### config.mk
export PLATFORM = asap7
export DESIGN_NAME = imem_port_arbiter
export DESIGN_NICKNAME = d
export VERILOG_FILES = /design/src/rtl/imem_port_arbiter.sv
export SDC_FILE = /design/constraint.sdc
export NUM_CORES = 1
export LEC_CHECK = 0
export BUFFER_PORTS_ARGS = -buffer_cell BUFx2_ASAP7_75t_R
export CAP_MARGIN = 0
export CORE_ASPECT_RATIO = 0.8
export CORE_MARGIN = 2
export CORE_UTILIZATION = 40
export CORNER = BC
export CTS_CLUSTER_SIZE = 30
export DETAILED_ROUTE_END_ITERATION = 7
export GPL_ROUTABILITY_DRIVEN = 0
export PLACE_DENSITY = 0.76
export SYNTH_ARGS = -nofsm -noshare
export SYNTH_HDL_FRONTEND = slang
export SYNTH_SLANG_ARGS = --single-unit
export TNS_END_PERCENT = 5
### constraint.sdc
# times in ps, capacitances in fF
create_clock -name clk -period 370 [get_ports clk]
set_clock_uncertainty 10 [all_clocks]
set_input_delay 37 -clock clk [delete_from_list [all_inputs] [get_ports clk]]
set_output_delay 37 -clock clk [all_outputs]
set_load 2 [all_outputs]
### src/rtl/imem_port_arbiter.sv
// Shares the single-port instruction memory between CPU fetch and a background loader.
// The loader holds the port in bursts of at most MAX_BURST words and then yields one fetch slot.
module imem_port_arbiter #(
  parameter int ADDR_W    = 16,
  parameter int DATA_W    = 16,
  parameter int MAX_BURST = 8
) (
  input  logic              clk,
  input  logic              rst,
  input  logic              if_ce_i,
  input  logic [ADDR_W-1:0] if_addr_i,
  output logic [DATA_W-1:0] if_data_o,
  output logic              if_valid_o,
  output logic              if_stall_o,
  input  logic              ld_req_i,
  input  logic [ADDR_W-1:0] ld_addr_i,
  input  logic [DATA_W-1:0] ld_data_i,
  input  logic              ld_last_i,
  output logic              ld_gnt_o,
  output logic              ld_done_o,
  output logic [ADDR_W-1:0] ld_count_o,
  output logic              mem_ce_o,
  output logic              mem_we_o,
  output logic [ADDR_W-1:0] mem_addr_o,
  output logic [DATA_W-1:0] mem_wdata_o,
  input  logic [DATA_W-1:0] mem_rdata_i
);

  localparam int BW = (MAX_BURST < 2) ? 1 : $clog2(MAX_BURST + 1);
  localparam logic [BW-1:0] BURST_LAST = BW'(MAX_BURST - 1);

  typedef enum logic [1:0] {FETCH, LOAD, YIELD, DONE} state_t;

  state_t            state, state_nxt;
  logic              in_load, accept, rd_vld;
  logic [BW-1:0]     burst_cnt;
  logic [ADDR_W-1:0] ld_cnt;

  assign in_load = (state == LOAD);
  assign accept  = in_load & ld_req_i;

  always_ff @(posedge clk or negedge rst) begin
    if (!rst) state <= FETCH;
    else      state <= state_nxt;
  end

  // last word wins over the burst limit so a session never ends with a stray yield
  always_comb begin
    state_nxt = state;
    case (state)
      FETCH: if (ld_req_i) state_nxt = LOAD;
      LOAD: begin
        if (accept) begin
          if (ld_last_i)                    state_nxt = DONE;
          else if (burst_cnt == BURST_LAST) state_nxt = YIELD;
        end
      end
      YIELD:   state_nxt = LOAD;
      DONE:    state_nxt = FETCH;
      default: state_nxt = FETCH;
    endcase
  end

  always_comb begin
    mem_ce_o    = if_ce_i;
    mem_we_o    = 1'b0;
    mem_addr_o  = if_addr_i;
    mem_wdata_o = '0;
    ld_gnt_o    = 1'b0;
    if_stall_o  = 1'b0;
    if (in_load) begin
      mem_ce_o    = ld_req_i;
      mem_we_o    = ld_req_i;
      mem_addr_o  = ld_addr_i;
      mem_wdata_o = ld_data_i;
      ld_gnt_o    = ld_req_i;
      if_stall_o  = if_ce_i;
    end
  end

  always_ff @(posedge clk or negedge rst) begin
    if (!rst) begin
      ld_cnt    <= '0;
      burst_cnt <= '0;
    end else if (state == FETCH && ld_req_i) begin
      ld_cnt    <= '0;
      burst_cnt <= '0;
    end else if (accept) begin
      ld_cnt    <= ld_cnt + ADDR_W'(1);
      burst_cnt <= burst_cnt + BW'(1);
    end else if (state == YIELD) begin
      burst_cnt <= '0;
    end
  end

  // read return tracks the cycle it was issued, whoever owns the port next
  always_ff @(posedge clk or negedge rst) begin
    if (!rst) rd_vld <= 1'b0;
    else      rd_vld <= ~in_load & if_ce_i;
  end

  assign if_valid_o = rd_vld;
  assign if_data_o  = rd_vld ? mem_rdata_i : '0;
  assign ld_done_o  = (state == DONE);
  assign ld_count_o = ld_cnt;

endmodule
# Yosys cells after proc, flatten, opt, wreduce, memory -nomap -nowiden
# Cells that the tools add are included.
dict set report word_totals {
  mem_bits_rw 0
  memories 0
  ff_bits 23
  mem_bits_ro 0
  latchBits 0
  in_bits 69
}
dict set report classes {
  n_mux 16
  n_reduce_logical 5
  magnitude_cmp 0
  bitwise 3
  add_sub_neg 2
  div_mod_pow 0
  n_mul 0
  n_shift 0
  eq_ne 7
}
# cell count
set ops {}
lappend ops {{two-way mux 16 bit} 5}
lappend ops {{adder 16 x 1 -> 16 bit (second input constant)} 1}
lappend ops {{two-way mux 4 bit} 3}
lappend ops {{two-way mux 2 bit} 4}
lappend ops {{case mux 2 bit (4 select lines)} 1}
lappend ops {{adder 4 x 1 -> 4 bit (second input constant)} 1}
lappend ops {{== test 2 bit (second input constant)} 2}
lappend ops {{== test 4 x 3 -> 1 bit (second input constant)} 1}
lappend ops {{two-way mux 1 bit} 3}
lappend ops {{!= test 3 x 2 -> 1 bit (second input constant)} 1}
lappend ops {{AND reduction 3 bit} 1}
lappend ops {{nonzero test 3 bit} 1}
lappend ops {{bitwise AND 1 bit} 2}
lappend ops {{== test 2 x 1 -> 1 bit (second input constant)} 1}
lappend ops {{zero test 2 bit} 1}
lappend ops {{!= test 2 x 1 -> 1 bit (second input constant)} 1}
lappend ops {{!= test 2 bit (second input constant)} 1}
lappend ops {{nonzero test 2 bit} 1}
lappend ops {{logical AND 1 bit} 1}
lappend ops {{NOT 1 bit} 1}

# Logic depth before layout (Yosys ltp)
# Gate-level depths: netlist (run 1).
dict set report depth {
  word_depth 5
  mapped_depth 6
  mapped_depth_nobuf 5
}

# Worst setup path after synthesis (run 1)
# No wires, ideal clock.
dict set report synth_path {
  path_kind {register -> register}
  startpoint {register ld_cnt[0] (netlist: ld_count_o[0])}
  endpoint {register ld_cnt[12] (netlist: ld_count_o[12])}
  path_slack_ps 175.6
  setup_ps 14.8
  required_ps 345.2
  arrival_ps 169.6
  period_less_slack_ps 194.4
  stages_incl_launch_ff 7
  n_path_buf 2
  cell_sequence {DFFASRHQNx1 > OR4x1 > BUFx6f > OR3x1 > BUFx6f > OAI21x1 > AND3x2}
}
dict set report synth_between {
  elab_chain_cells 3
}
# element line_no
set synth_lines {}
lappend synth_lines {{from (decl)} 37} ;# logic [ADDR_W-1:0] ld_cnt;
lappend synth_lines {{from (signal assigned)} 89} ;# ld_cnt <= ld_cnt + ADDR_W'(1);
lappend synth_lines {{adder 16 x 1 -> 16 bit} 89}
lappend synth_lines {{two-way mux 16 bit} 88} ;# end else if (accept) begin
lappend synth_lines {{two-way mux 16 bit} 85} ;# end else if (state == FETCH && ld_req_i) begin
# No other way between the ends. The select of a mux whose other input is x is not followed.
# A chain may end at the register's enable or synchronous reset.

# Final worst setup path (run 1)
dict set report layout_path {
  startpoint {register state[1]}
  endpoint {output mem_addr_o[0]}
}
dict set report layout_between {
  elab_chain_cells 2
}
# element line_no
set layout_lines {}
lappend layout_lines {{from (decl)} 34} ;# state_t state, state_nxt;
lappend layout_lines {{from (signal assigned)} 44} ;# else state <= state_nxt;
lappend layout_lines {{== test 2 x 1 -> 1 bit} 39} ;# assign in_load = (state == LOAD);
lappend layout_lines {{two-way mux 16 bit} 71} ;# if (in_load) begin
lappend layout_lines {{to (decl)} 24} ;# output logic [ADDR_W-1:0] mem_addr_o,
# No other way between the ends.

==> summary.md, run 1 <==
| Metric | Value |
|---|---|
| Outcome | `finished clean` |
| R2r setup slk | `143 ps` |
| Hold WC Path Type | `in2reg` |
| I/O pins | `139` |
| Worst-path maximum fanout | `35` |
| CTS buffer count | `3` |
| CP Class | `reg2out` |
| Row Count | `25` |
| Num Clock Sinks | `23` |
| Syn avg cell area | `0.119 µm²` |
| Worst-margin pin slew | `92.6 ps` |
| Relative slew slack | `0.711` |
| Multi-input logic area | `14.4 µm²` |
| Critical Path RT | `323 ps` |
| Worst-skew pair later-pin latency | `36 ps` |
| First-pass GRT wire length | `1310 µm` |
| Fin crit period | `285 ps` |
| TritonCTS clock tree | `done` |
| Avg WL per Cell | `2.16 µm` |
| Setup Buffers After CTS | `0` |
| Vias in the first global route | `2,348` |
| Crit path arrival time | `238 ps` |
| RR Endpoint | `ld_count_o[9]` |
| CP Buf/Inv Count | `2` |
| Async SR Flop Fraction | `1.00` |
| Share of power burned in registers | `0.241` |
| Pwr Density | `16,200 nW/µm²` |
| Sequential share of the synthesized area | `0.341` |
| Area Overhead vs Synth | `45.8%` |
| Drt total wl | `897 µm` |
| Hold Vio Cnt, Final | `0` |
| Primary FF master, synth | `DFFASRHQNx1` |
| Final ANT Viol Nets | `0` |
| Most frequent cells in the layout | `BUFx2, AND3x1, AO21x1, AND2x2` |
| Register-to-Register Path Depth | `4` |
| Int Power | `0.323 mW` |
| Max_cap viols | `0` |
| Synth Cell Area | `25.6 µm²` |
| Share of layout cells above drive strength 1 | `0.500` |
| Worst hold start | `if_ce_i` |
| 1st-iter DRT viols | `46` |
| Clk pwr share | `0.070` |
| CP peak stage delay | `60 ps` |
| DR DRC count | `0` |
| H-tree depth | `1` |
| End of the worst hold path | `if_valid_o` |
| Fillers | `386` |
| Worst VDD drop | `3.78 mV` |
| Clock transition at path regs | `29 ps` |
| Post-synthesis cell type count | `27` |
| Yosys warns | `1` |
| CP endpoint kind | `primary output` |
| GRT Total Usage | `0.0716` |
| Gr ovfl total | `0` |
| Vias | `2,604` |
| Yosys reg bits | `23` |
| Register area | `8.72 µm²` |
| Clk Tree Root Cell | `BUFx2` |
| CTS Buffer Depth | `2` |
| Core Util, Final | `0.623` |
| Most common cell after layout, fill and taps aside | `BUFx2` |
| Max Slew Vio Count | `0` |
| Drt first pass iters | `4` |
| Worst path depth | `4` |
| Crit path max-delay family | `flip-flops` |
| Largest net degree at the start of global routing | `36` |
| Critical R2R Launch | `ld_count_o[0]` |
| Worst hold path cell count | `2` |
| Comb pwr share | `0.689` |
| Final nets | `436` |
| # placed instances | `411` |
| ANT cells | `0` |
| Unrepaired setup endpoints after global routing | `no` |
| Cells along the critical path | `BUFx3, NAND2x1, AO21x1, BUFx2` |
| Post-Synthesis Cells | `215` |
| Sw frac | `0.466` |
| Crit start category | `register` |
| Die height | `11.2 µm` |
| Period utilisation layout | `0.771` |
| Vias/cell | `6.26` |
| Total power | `0.604 mW` |
| Setup violations, final | `0` |
| Leakage | `20.1 nW` |
| Main area contributors after synthesis | `DFFASRHQNx1, AND3x1, AO21x1` |
| Dpl hpwl | `778 µm` |
| Synth area leader | `DFFASRHQNx1` |
| Fmax | `3510 MHz` |
| Synth top area share | `0.341` |
| Sw power | `0.282 mW` |
| DIE AREA | `144 µm²` |
| DIE WIDTH | `12.9 µm` |
| CP max stage cell | `DFFASRHQNx1` |
| I/O Buffers | `138` |
| Finished Layout Cells | `416` |
| Initial Utilization | `0.428` |
| Core box area | `59.8 µm²` |
| Setup TNS Final | `0 ps` |
-- metal layers --
layer,track usage,vias up,wire length [µm]
M1,-,1008,-
M3,0.127,228,360
M4,0.0458,99,144
M6,0,0,0
M5,0.0437,0,118
M2,0.138,1269,273
M7,0,-,0
-- how the worst max path moves through the flow --
stage | from | endpoint | slack [ps]
6_report | state[1] | mem_addr_o[0] | 85
5_1_grt | state[1] | mem_addr_o[5] | 75
4_1_cts | state[1] | mem_addr_o[5] | 87
3_5_place_dp | state[1] | mem_addr_o[5] | 131
3_3_place_gp | state[1] | mem_addr_o[15] | 135
2_1_floorplan | ld_count_o[0] | ld_count_o[12] | 176
-- flip-flops by register name, indices dropped and copies added (netlist names) --
name / cells
if_valid_o: 1
state: 2
burst_cnt: 4
ld_count_o: 16
-- per-stage QoR --
stage,cell area [µm²],hold WS (ps),setup WS [ps]
2_1_floorplan,26.5,10.1,176
3_3_place_gp,36.9,28.7,135
3_5_place_dp,36.9,28.9,131
4_1_cts,37.3,3.48,86.8
5_1_grt,37.3,2.45,74.7
6_report,37.3,3.43,84.8
-- cell usage after synthesis, types with 2 or more instances --
library cell and count:
AND2x2 24, AND3x1 36, AND3x2 4, AO21x1 26, AO22x1 2, AOI21x1 2
BUFx2 14, BUFx6f 2, DFFASRHQNx1 23, INVx1 23, INVx2 2, NAND2x1 6
NOR2x1 3, OA21x2 3, OAI21x1 10, OR2x2 2, OR3x1 12, OR4x1 7
OR5x1 4, XNOR2x1 3
-- what timing repair did --
| item | 4_1_cts | 5_1_grt |
|---|---|---|
| hold endpoints to repair | 23 | 0 |
| gates resized for setup | 0 | 0 |
| endpoints found under the setup margin | 0 | 0 |
| hold buffers | 1 | 0 |
-- final cells by class --
class                   count  area share
multi-input cells         150       0.385
inverters                  25      0.0301
clock buffers               4     0.00782
repair buffers            141       0.277
tie cells                  23      0.0270
flip-flops and latches     23       0.234
well taps                  50      0.0391
-- cell families (layout without fill, tap and decap cells) --
| family | count (synthesis) | after routing | synth area share |
|---|---|---|---|
| buffers and inverters | 41 | 170 | 0.0953 |
| DFF | 23 | 23 | 0.341 |
| other | 1 | 23 | 0.00171 |
| xor gates and xnor gates | 4 | 4 | 0.0268 |
| AOI/OAI and AO/OA | 45 | 45 | 0.176 |
| and+or+nand+nor | 101 | 101 | 0.359 |
-- power by group through the flow --
stage               registers [mW]  clock network, mW  logic (mW)
floorplan                    0.135                  0       0.300
global placement             0.148                  0       0.416
detailed placement           0.148                  0       0.419
CTS                          0.146             0.0434       0.420
global route                 0.148             0.0450       0.437
finish                       0.146             0.0425       0.416
Power figures use the tool's default switching activity.
==> run 2: changes to the inputs <==
--- a/config.mk
+++ b/config.mk
@@ -5,6 +5,7 @@
 export SDC_FILE = /design/constraint.sdc
 export NUM_CORES = 1
 export LEC_CHECK = 0
+export ABC_AREA = 1
 export BUFFER_PORTS_ARGS = -buffer_cell BUFx2_ASAP7_75t_R
 export CAP_MARGIN = 0
 export CORE_ASPECT_RATIO = 0.8
@@ -14,7 +15,7 @@
 export CTS_CLUSTER_SIZE = 30
 export DETAILED_ROUTE_END_ITERATION = 7
 export GPL_ROUTABILITY_DRIVEN = 0
-export PLACE_DENSITY = 0.76
+export PLACE_DENSITY = 0.77
 export SYNTH_ARGS = -nofsm -noshare
 export SYNTH_HDL_FRONTEND = slang
 export SYNTH_SLANG_ARGS = --single-unit
==> constraint.sdc (replaced) <==
# times in ps, capacitances in fF
create_clock -name clk -period 260 [get_ports clk]
set_clock_uncertainty 10 [all_clocks]
set_input_delay 26 -clock clk [delete_from_list [all_inputs] [get_ports clk]]
set_output_delay 26 -clock clk [all_outputs]
set_load 2 [all_outputs]
==> run 2 against run 1 <==
  * Power grew 44%
  * Count of clock-buffer cells in the layout is the same
  * Cell area grew 6.9%
  * Worst hold slack is essentially flat
  * Clock power grew 40%
  * First-iteration DRC count grew to 3.3 times the previous value
  * Die area grew 5.0%
  * Final cell count grew 5.8%
  * Largest cell class unchanged
==> summary.md, run 2 <==
| Metric | Value |
|---|---|
| Most common cell after layout, fill and taps aside | `BUFx2 (unchanged)` |
| Fin crit period | `246 ps` |
| CTS Buffer Depth | `2 (unchanged)` |
| Main area contributors after synthesis | `DFFASRHQNx1, AND3x1, AND2x2 (was DFFASRHQNx1, AND3x1, AO21x1)` |
| Drt first pass iters | `2 (was 4)` |
| H-tree depth | `1 (unchanged)` |
| TritonCTS clock tree | `done (unchanged)` |
| Most frequent cells after synthesis | `AND3x1, INVx1, AND2x2, DFFASRHQNx1, AO21x1 (was AND3x1, AO21x1, AND2x2)` |
| Pwr Density | `21,900 nW/µm² (was 16,200 nW/µm²)` |
| ANT cells | `0 (unchanged)` |
| Leakage | `21.3 nW (was 20.1 nW)` |
| Worst-skew pair later-pin latency | `35 ps (was 36 ps)` |
| Final ANT Viol Nets | `0 (unchanged)` |
| Vias | `2,620 (was 2,604)` |
| Worst-path maximum fanout | `21 (was 35)` |
| Worst VDD drop | `7.06 mV (was 3.78 mV)` |
| Core box area | `64.4 µm² (was 59.8 µm²)` |
| Most common cell in the netlist | `AND3x1 (unchanged)` |
| Fmax | `4070 MHz` |
| I/O Buffers | `138 (unchanged)` |
| Final design area excluding fillers | `39.8 µm² (was 37.3 µm²)` |
| DR DRC count | `0 (unchanged)` |
| Relative slew slack | `0.786 (was 0.711)` |
| Async SR Flop Fraction | `1.00 (unchanged)` |
| I/O pins | `139 (unchanged)` |
| Syn avg cell area | `0.120 µm² (was 0.119 µm²)` |
| Critical Path RT | `224 ps (was 323 ps)` |
| GRT Max-Usage Layer | `M2 (unchanged)` |
| Die height | `11.4 µm (was 11.2 µm)` |
| Post-Synthesis Cells | `229 (was 215)` |
| Gr ovfl total | `0 (unchanged)` |
| Final nets | `458 (was 436)` |
| Largest register FFs | `16 (unchanged)` |
| Hold Vio Cnt, Final | `0 (unchanged)` |
| Crit start category | `register (unchanged)` |
| Period utilisation layout | `0.944` |
| Hold WC Path Type | `in2reg (unchanged)` |
| CTS resizes | `0 (unchanged)` |
| Crit path arrival time | `210 ps (was 238 ps)` |
| Worst-margin pin slew | `68.5 ps (was 92.6 ps)` |
| M2 usage | `0.134 (was 0.138)` |
| CTS buffer count | `3 (unchanged)` |
| Synth Cell Area | `27.5 µm² (was 25.6 µm²)` |
| Post-synthesis cell type count | `32 (was 27)` |
| Critical path origin | `state[0] (was state[1])` |
| CP Class | `reg2out (unchanged)` |
| Unrepaired setup endpoints after global routing | `no (unchanged)` |
| Max_cap viols | `0 (unchanged)` |
| Dpl hpwl | `799 µm (was 778 µm)` |
| Avg WL per Cell | `2.05 µm (was 2.16 µm)` |
| Grt M4 use | `0.0252 (was 0.0458)` |
| Area Overhead vs Synth | `44.9% (was 45.8%)` |
| Vias/cell | `5.95 (was 6.26)` |
| Clock transition at path regs | `26 ps (was 29 ps)` |
| Worst hold start | `ld_last_i (was if_ce_i)` |
| Yosys warns | `1 (unchanged)` |
| Row Count | `26 (was 25)` |
| # placed instances | `431 (was 411)` |
| Most frequent cells in the layout | `BUFx2, AND3x1, INVx1 (was BUFx2, AND3x1, AO21x1, AND2x2)` |
| GRT M3 Usage | `0.131 (was 0.127)` |
| Initial Utilization | `0.427 (was 0.428)` |
| First-pass GRT wire length | `1390 µm (was 1310 µm)` |
| Share of layout cells above drive strength 1 | `0.500 (unchanged)` |
| GRT Total Usage | `0.0717 (was 0.0716)` |
| Num Clock Sinks | `23 (unchanged)` |
| DIE AREA | `151 µm² (was 144 µm²)` |
| Vias in the first global route | `2,454 (was 2,348)` |
| DIE WIDTH | `13.3 µm (was 12.9 µm)` |
| Outcome | `finished clean (unchanged)` |
| Synth area leader | `DFFASRHQNx1 (unchanged)` |
| Setup TNS Final | `0 ps (unchanged)` |
| Clk Tree Root Cell | `BUFx2 (unchanged)` |
| Critical R2R Launch | `state[1] (was ld_count_o[0])` |
| Largest net degree at the start of global routing | `22 (was 36)` |
| CP endpoint kind | `primary output (unchanged)` |
| 1st-iter DRT viols | `153 (was 46)` |
| Drt total wl | `904 µm (was 897 µm)` |
| Setup violations, final | `0 (unchanged)` |
| Finished Layout Cells | `440 (was 416)` |
| Synth top area share | `0.317 (was 0.341)` |
| Yosys reg bits | `23 (unchanged)` |
| Max Slew Vio Count | `0 (unchanged)` |
| Placed standard-cell area | `39.2 µm² (was 36.9 µm²)` |
| Sequential share of the synthesized area | `0.317 (was 0.341)` |
| Primary FF master, synth | `DFFASRHQNx1 (unchanged)` |
-- run 2: worst max-delay path, stage by stage, from the launching register on --
cell	delay, ps
DFFASRHQNx1	68
INVx5	22
BUFx3	31
AND3x1	23
AO21x1	11
BUFx2	15
-- run 2: routing by layer --
layer  share of wire  routed length, µm  vias up
M2              0.32                285     1266
M1                 -                  -     1037
M6                 0                  0        0
M4             0.093                 84      107
M7                 0                  0        -
M5              0.16                142        0
M3              0.43                392      210
-- run 2: stage by stage --
step,setup slack [ps],utilization,power (mW),hold WS [ps]
6_report,14.5,0.618,0.872,3.48
5_1_grt,5.12,0.618,0.911,1.74
4_1_cts,15.0,0.618,0.879,2.68
3_5_place_dp,57.4,0.608,0.820,28.5
3_3_place_gp,60.6,0.608,0.813,27.8
2_1_floorplan,87.0,-,0.637,-0.903
-- run 2: kinds of logic (layout without fill, tap and decap cells) --
group / Yosys count / count (layout) / share of synthesized area
and+or+nand+nor: 114 / 114 / 0.411
AOI/OAI and AO/OA: 43 / 43 / 0.163
xor gates and xnor gates: 1 / 1 / 0.00583
other: 1 / 23 / 0.00159
buffers and inverters: 47 / 184 / 0.101
DFF: 23 / 23 / 0.317
-- run 2: final cells by class --
| cell class | instances | area, µm² |
|---|---|---|
| Fill cell | 401 | 24.6 |
| Multi-Input combinational cell | 158 | 16.0 |
| Timing Repair Buffer | 146 | 10.7 |
| Sequential cell | 23 | 8.72 |
| Inverter | 34 | 1.65 |
| Tap cell | 52 | 1.52 |
| Tie cell | 23 | 1.01 |
| Clock buffer | 4 | 0.292 |
-- run 2: where the power goes --
part | total (mW) | switching [mW] | internal, mW
Clock | 0.0596 | 0.0389 | 0.0207
Combinational | 0.641 | 0.342 | 0.299
Sequential | 0.172 | 0.0422 | 0.129
Total | 0.872 | 0.423 | 0.450
-- run 2: what timing repair did --
item / in CTS / in global routing
hold endpoints to repair: 24 / 0
hold buffers: 5 / 0
setup buffers: 0 / 0
-- run 2: path summary, 6_finish.rpt --
kind / end / slack (ps) / cells past startpoint
worst max-delay path: mem_addr_o[7] / 14 / 5
worst min-delay path: state[0] / 3 / 4
worst max register to register: burst_cnt[0] / 61 / 5
worst min register to register: burst_cnt[3] / 29 / 1
max in group asynchronous: ld_count_o[8] / 182 / 5
min in group asynchronous: ld_count_o[1] / 11 / 4
==> run 3: changes to the inputs <==
--- a/config.mk
+++ b/config.mk
@@ -6,6 +6,7 @@
 export NUM_CORES = 1
 export LEC_CHECK = 0
 export ABC_AREA = 1
+export ABC_CLOCK_PERIOD_IN_PS = 260
 export BUFFER_PORTS_ARGS = -buffer_cell BUFx2_ASAP7_75t_R
 export CAP_MARGIN = 0
 export CORE_ASPECT_RATIO = 0.8
==> constraint.sdc (replaced) <==
# times in ps, capacitances in fF
create_clock -name clk -period 260 [get_ports clk]
set_clock_uncertainty 10 [all_clocks]
set_input_delay 39 -clock clk [delete_from_list [all_inputs] [get_ports clk]]
set_output_delay 39 -clock clk [all_outputs]
set_load 2 [all_outputs]
==> run 3 against run 2 <==
  * Sequential power is 5% lower
  * Sequential cell count stayed put
  * Power is 0.21% higher
  * Cell area is 0.51% lower
  * Combinational power is 2% higher
  * Critical path depth stayed put
  * Largest power group unchanged
  * Utilization is 0.32 points lower
  * Count of clock-buffer cells in the layout stayed put
  * Critical endpoint is now mem_addr_o[15]
  * Maximum frequency is 0.44% lower
  * Register-to-register slack better by 8 ps
  * Worst hold slack better by 2.5 ps
  * Non-clock buffer count is 3 lower
==> summary.md, run 3 (same netlist as run 2, synthesis figures left out) <==
| Metric | Value |
|---|---|
| Outcome | `finished clean (unchanged)` |
| CTS Buffer Depth | `2 (unchanged)` |
| First-pass GRT wire length | `1330 µm (was 1390 µm)` |
| GRT Max-Usage Layer | `M2 (unchanged)` |
| Fillers | `391 (was 401)` |
| CTS buffer count | `3 (unchanged)` |
| Pwr Density | `22,100 nW/µm² (was 21,900 nW/µm²)` |
| Die height | `11.4 µm (unchanged)` |
| Crit path arrival time | `198 ps (was 210 ps)` |
| Most common cell after layout, fill and taps aside | `BUFx2 (unchanged)` |
| CP endpoint kind | `primary output (unchanged)` |
| Critical Path RT | `211 ps (was 224 ps)` |
| Avg WL per Cell | `2.03 µm (was 2.05 µm)` |
| Worst-path maximum fanout | `26 (was 21)` |
| I/O Buffers | `138 (unchanged)` |
| Final nets | `455 (was 458)` |
| GRT Total Usage | `0.0684 (was 0.0717)` |
| Core Util, Final | `0.615 (was 0.618)` |
| Worst-margin pin slew | `78.0 ps (was 68.5 ps)` |
| Share of layout cells above drive strength 1 | `0.496 (was 0.500)` |
| Hold WC Path Type | `in2reg (unchanged)` |
| Post-route worst setup slack | `13.4 ps (was 14.5 ps)` |
| Max_cap viols | `0 (unchanged)` |
| Hold Vio Cnt, Final | `0 (unchanged)` |
| TritonCTS clock tree | `done (unchanged)` |
| Final ANT Viol Nets | `0 (unchanged)` |
| Vias/cell | `6.06 (was 5.95)` |
| 1st-iter DRT viols | `50 (was 153)` |
| Crit start category | `register (unchanged)` |
| Most frequent cells in the layout | `BUFx2, AND3x1, INVx1 (unchanged)` |
| ANT cells | `0 (unchanged)` |
| M2 usage | `0.124 (was 0.134)` |
| H-tree depth | `1 (unchanged)` |
| CP Class | `reg2out (unchanged)` |
| Initial Utilization | `0.427 (unchanged)` |
| DIE WIDTH | `13.3 µm (unchanged)` |
| DIE AREA | `151 µm² (unchanged)` |
| DR DRC count | `0 (unchanged)` |
| Unrepaired setup endpoints after global routing | `no (unchanged)` |
| Num Clock Sinks | `23 (unchanged)` |
| Max Slew Vio Count | `0 (unchanged)` |
| GRT M3 Usage | `0.123 (was 0.131)` |
| Gr ovfl total | `0 (unchanged)` |
| Relative slew slack | `0.756 (was 0.786)` |
| Vias in the first global route | `2,388 (was 2,454)` |
| Worst-skew pair later-pin latency | `36 ps (was 35 ps)` |
| Vias | `2,649 (was 2,620)` |
| Period utilisation layout | `0.948 (was 0.944)` |
| Core box area | `64.4 µm² (unchanged)` |
| Area Overhead vs Synth | `44.1% (was 44.9%)` |
| I/O pins | `139 (unchanged)` |
| Largest register FFs | `16 (unchanged)` |
| Leakage | `21.1 nW (was 21.3 nW)` |
| Drt first pass iters | `3 (was 2)` |
| Setup TNS Final | `0 ps (unchanged)` |
| Post-placement setup slack | `45.9 ps (was 57.4 ps)` |
| Dpl hpwl | `778 µm (was 799 µm)` |
| Drt total wl | `885 µm (was 904 µm)` |
| Worst VDD drop | `7.48 mV (was 7.06 mV)` |
| CTS resizes | `0 (unchanged)` |
| Fmax | `4060 MHz (was 4070 MHz)` |
| Clk Tree Root Cell | `BUFx2 (unchanged)` |
| Largest net degree at the start of global routing | `27 (was 22)` |
| Fin crit period | `247 ps (was 246 ps)` |
| Setup violations, final | `0 (unchanged)` |
| Grt M4 use | `0.0252 (unchanged)` |
| Clock transition at path regs | `28 ps (was 26 ps)` |
| Row Count | `26 (unchanged)` |
-- run 3: changes by cell type in the layout (fill, tap and decap cells not counted), sizes merged --
cell / change
BUF: -3
-- run 3: worst max-delay path, stage by stage, from the launching register on --
cell and delay [ps]:
DFFASRHQNx1 61, INVx5 24, BUFx3 27, AND3x1 21
AO21x1 12, BUFx2 15
-- run 3: layout make-up --
type	count	area, µm²	share of cell area
well taps	52	1.52	0.0383
flip-flops and latches	23	8.72	0.220
clock buffers	4	0.292	0.00736
multi-input cells	158	16.0	0.403
inverters	34	1.65	0.0416
tie cells	23	1.01	0.0254
repair buffers	143	10.5	0.265
-- run 3: where the power goes --
part	total [mW]	switching, mW	internal (mW)
Combinational	0.651	0.349	0.302
Sequential	0.163	0.0340	0.129
Clock	0.0599	0.0393	0.0207
Total	0.874	0.422	0.452
-- run 3: worst paths after layout --
check,depth (start not counted),slack [ps],from,endpoint
max in group asynchronous,2,210,rst,if_valid_o
max,5,13,state[0],mem_addr_o[15]
max reg2reg,5,69,state[0],burst_cnt[0]
min,2,6,if_ce_i,if_valid_o
min reg2reg,1,28,burst_cnt[3],burst_cnt[3]
min in group asynchronous,2,7,rst,ld_count_o[14]
-- run 3: per-layer routing --
metal	vias up	routed length [µm]
M1	1031	-
M2	1285	275
M3	225	376
M4	108	80
M5	0	153
M6	0	0
M7	-	0
-- run 3: timing repair --
action	in CTS	in global routing
endpoints found under the setup margin	0	5
hold buffers	1	0
setup buffers	0	1
endpoints found under the hold margin	1	0
-- run 3: per-stage QoR --
| step | std cells | total power [mW] | hold WS [ps] | cell area [µm²] |
|---|---|---|---|---|
| after floorplan | 251 | 0.637 | 12.1 | 28.5 |
| after global placement | 431 | 0.813 | 27.1 | 39.2 |
| after detailed placement | 431 | 0.818 | 27.5 | 39.2 |
| after CTS | 436 | 0.878 | 5.18 | 39.5 |
| after global routing | 437 | 0.913 | 3.21 | 39.6 |
| final | 437 | 0.874 | 5.94 | 39.6 |
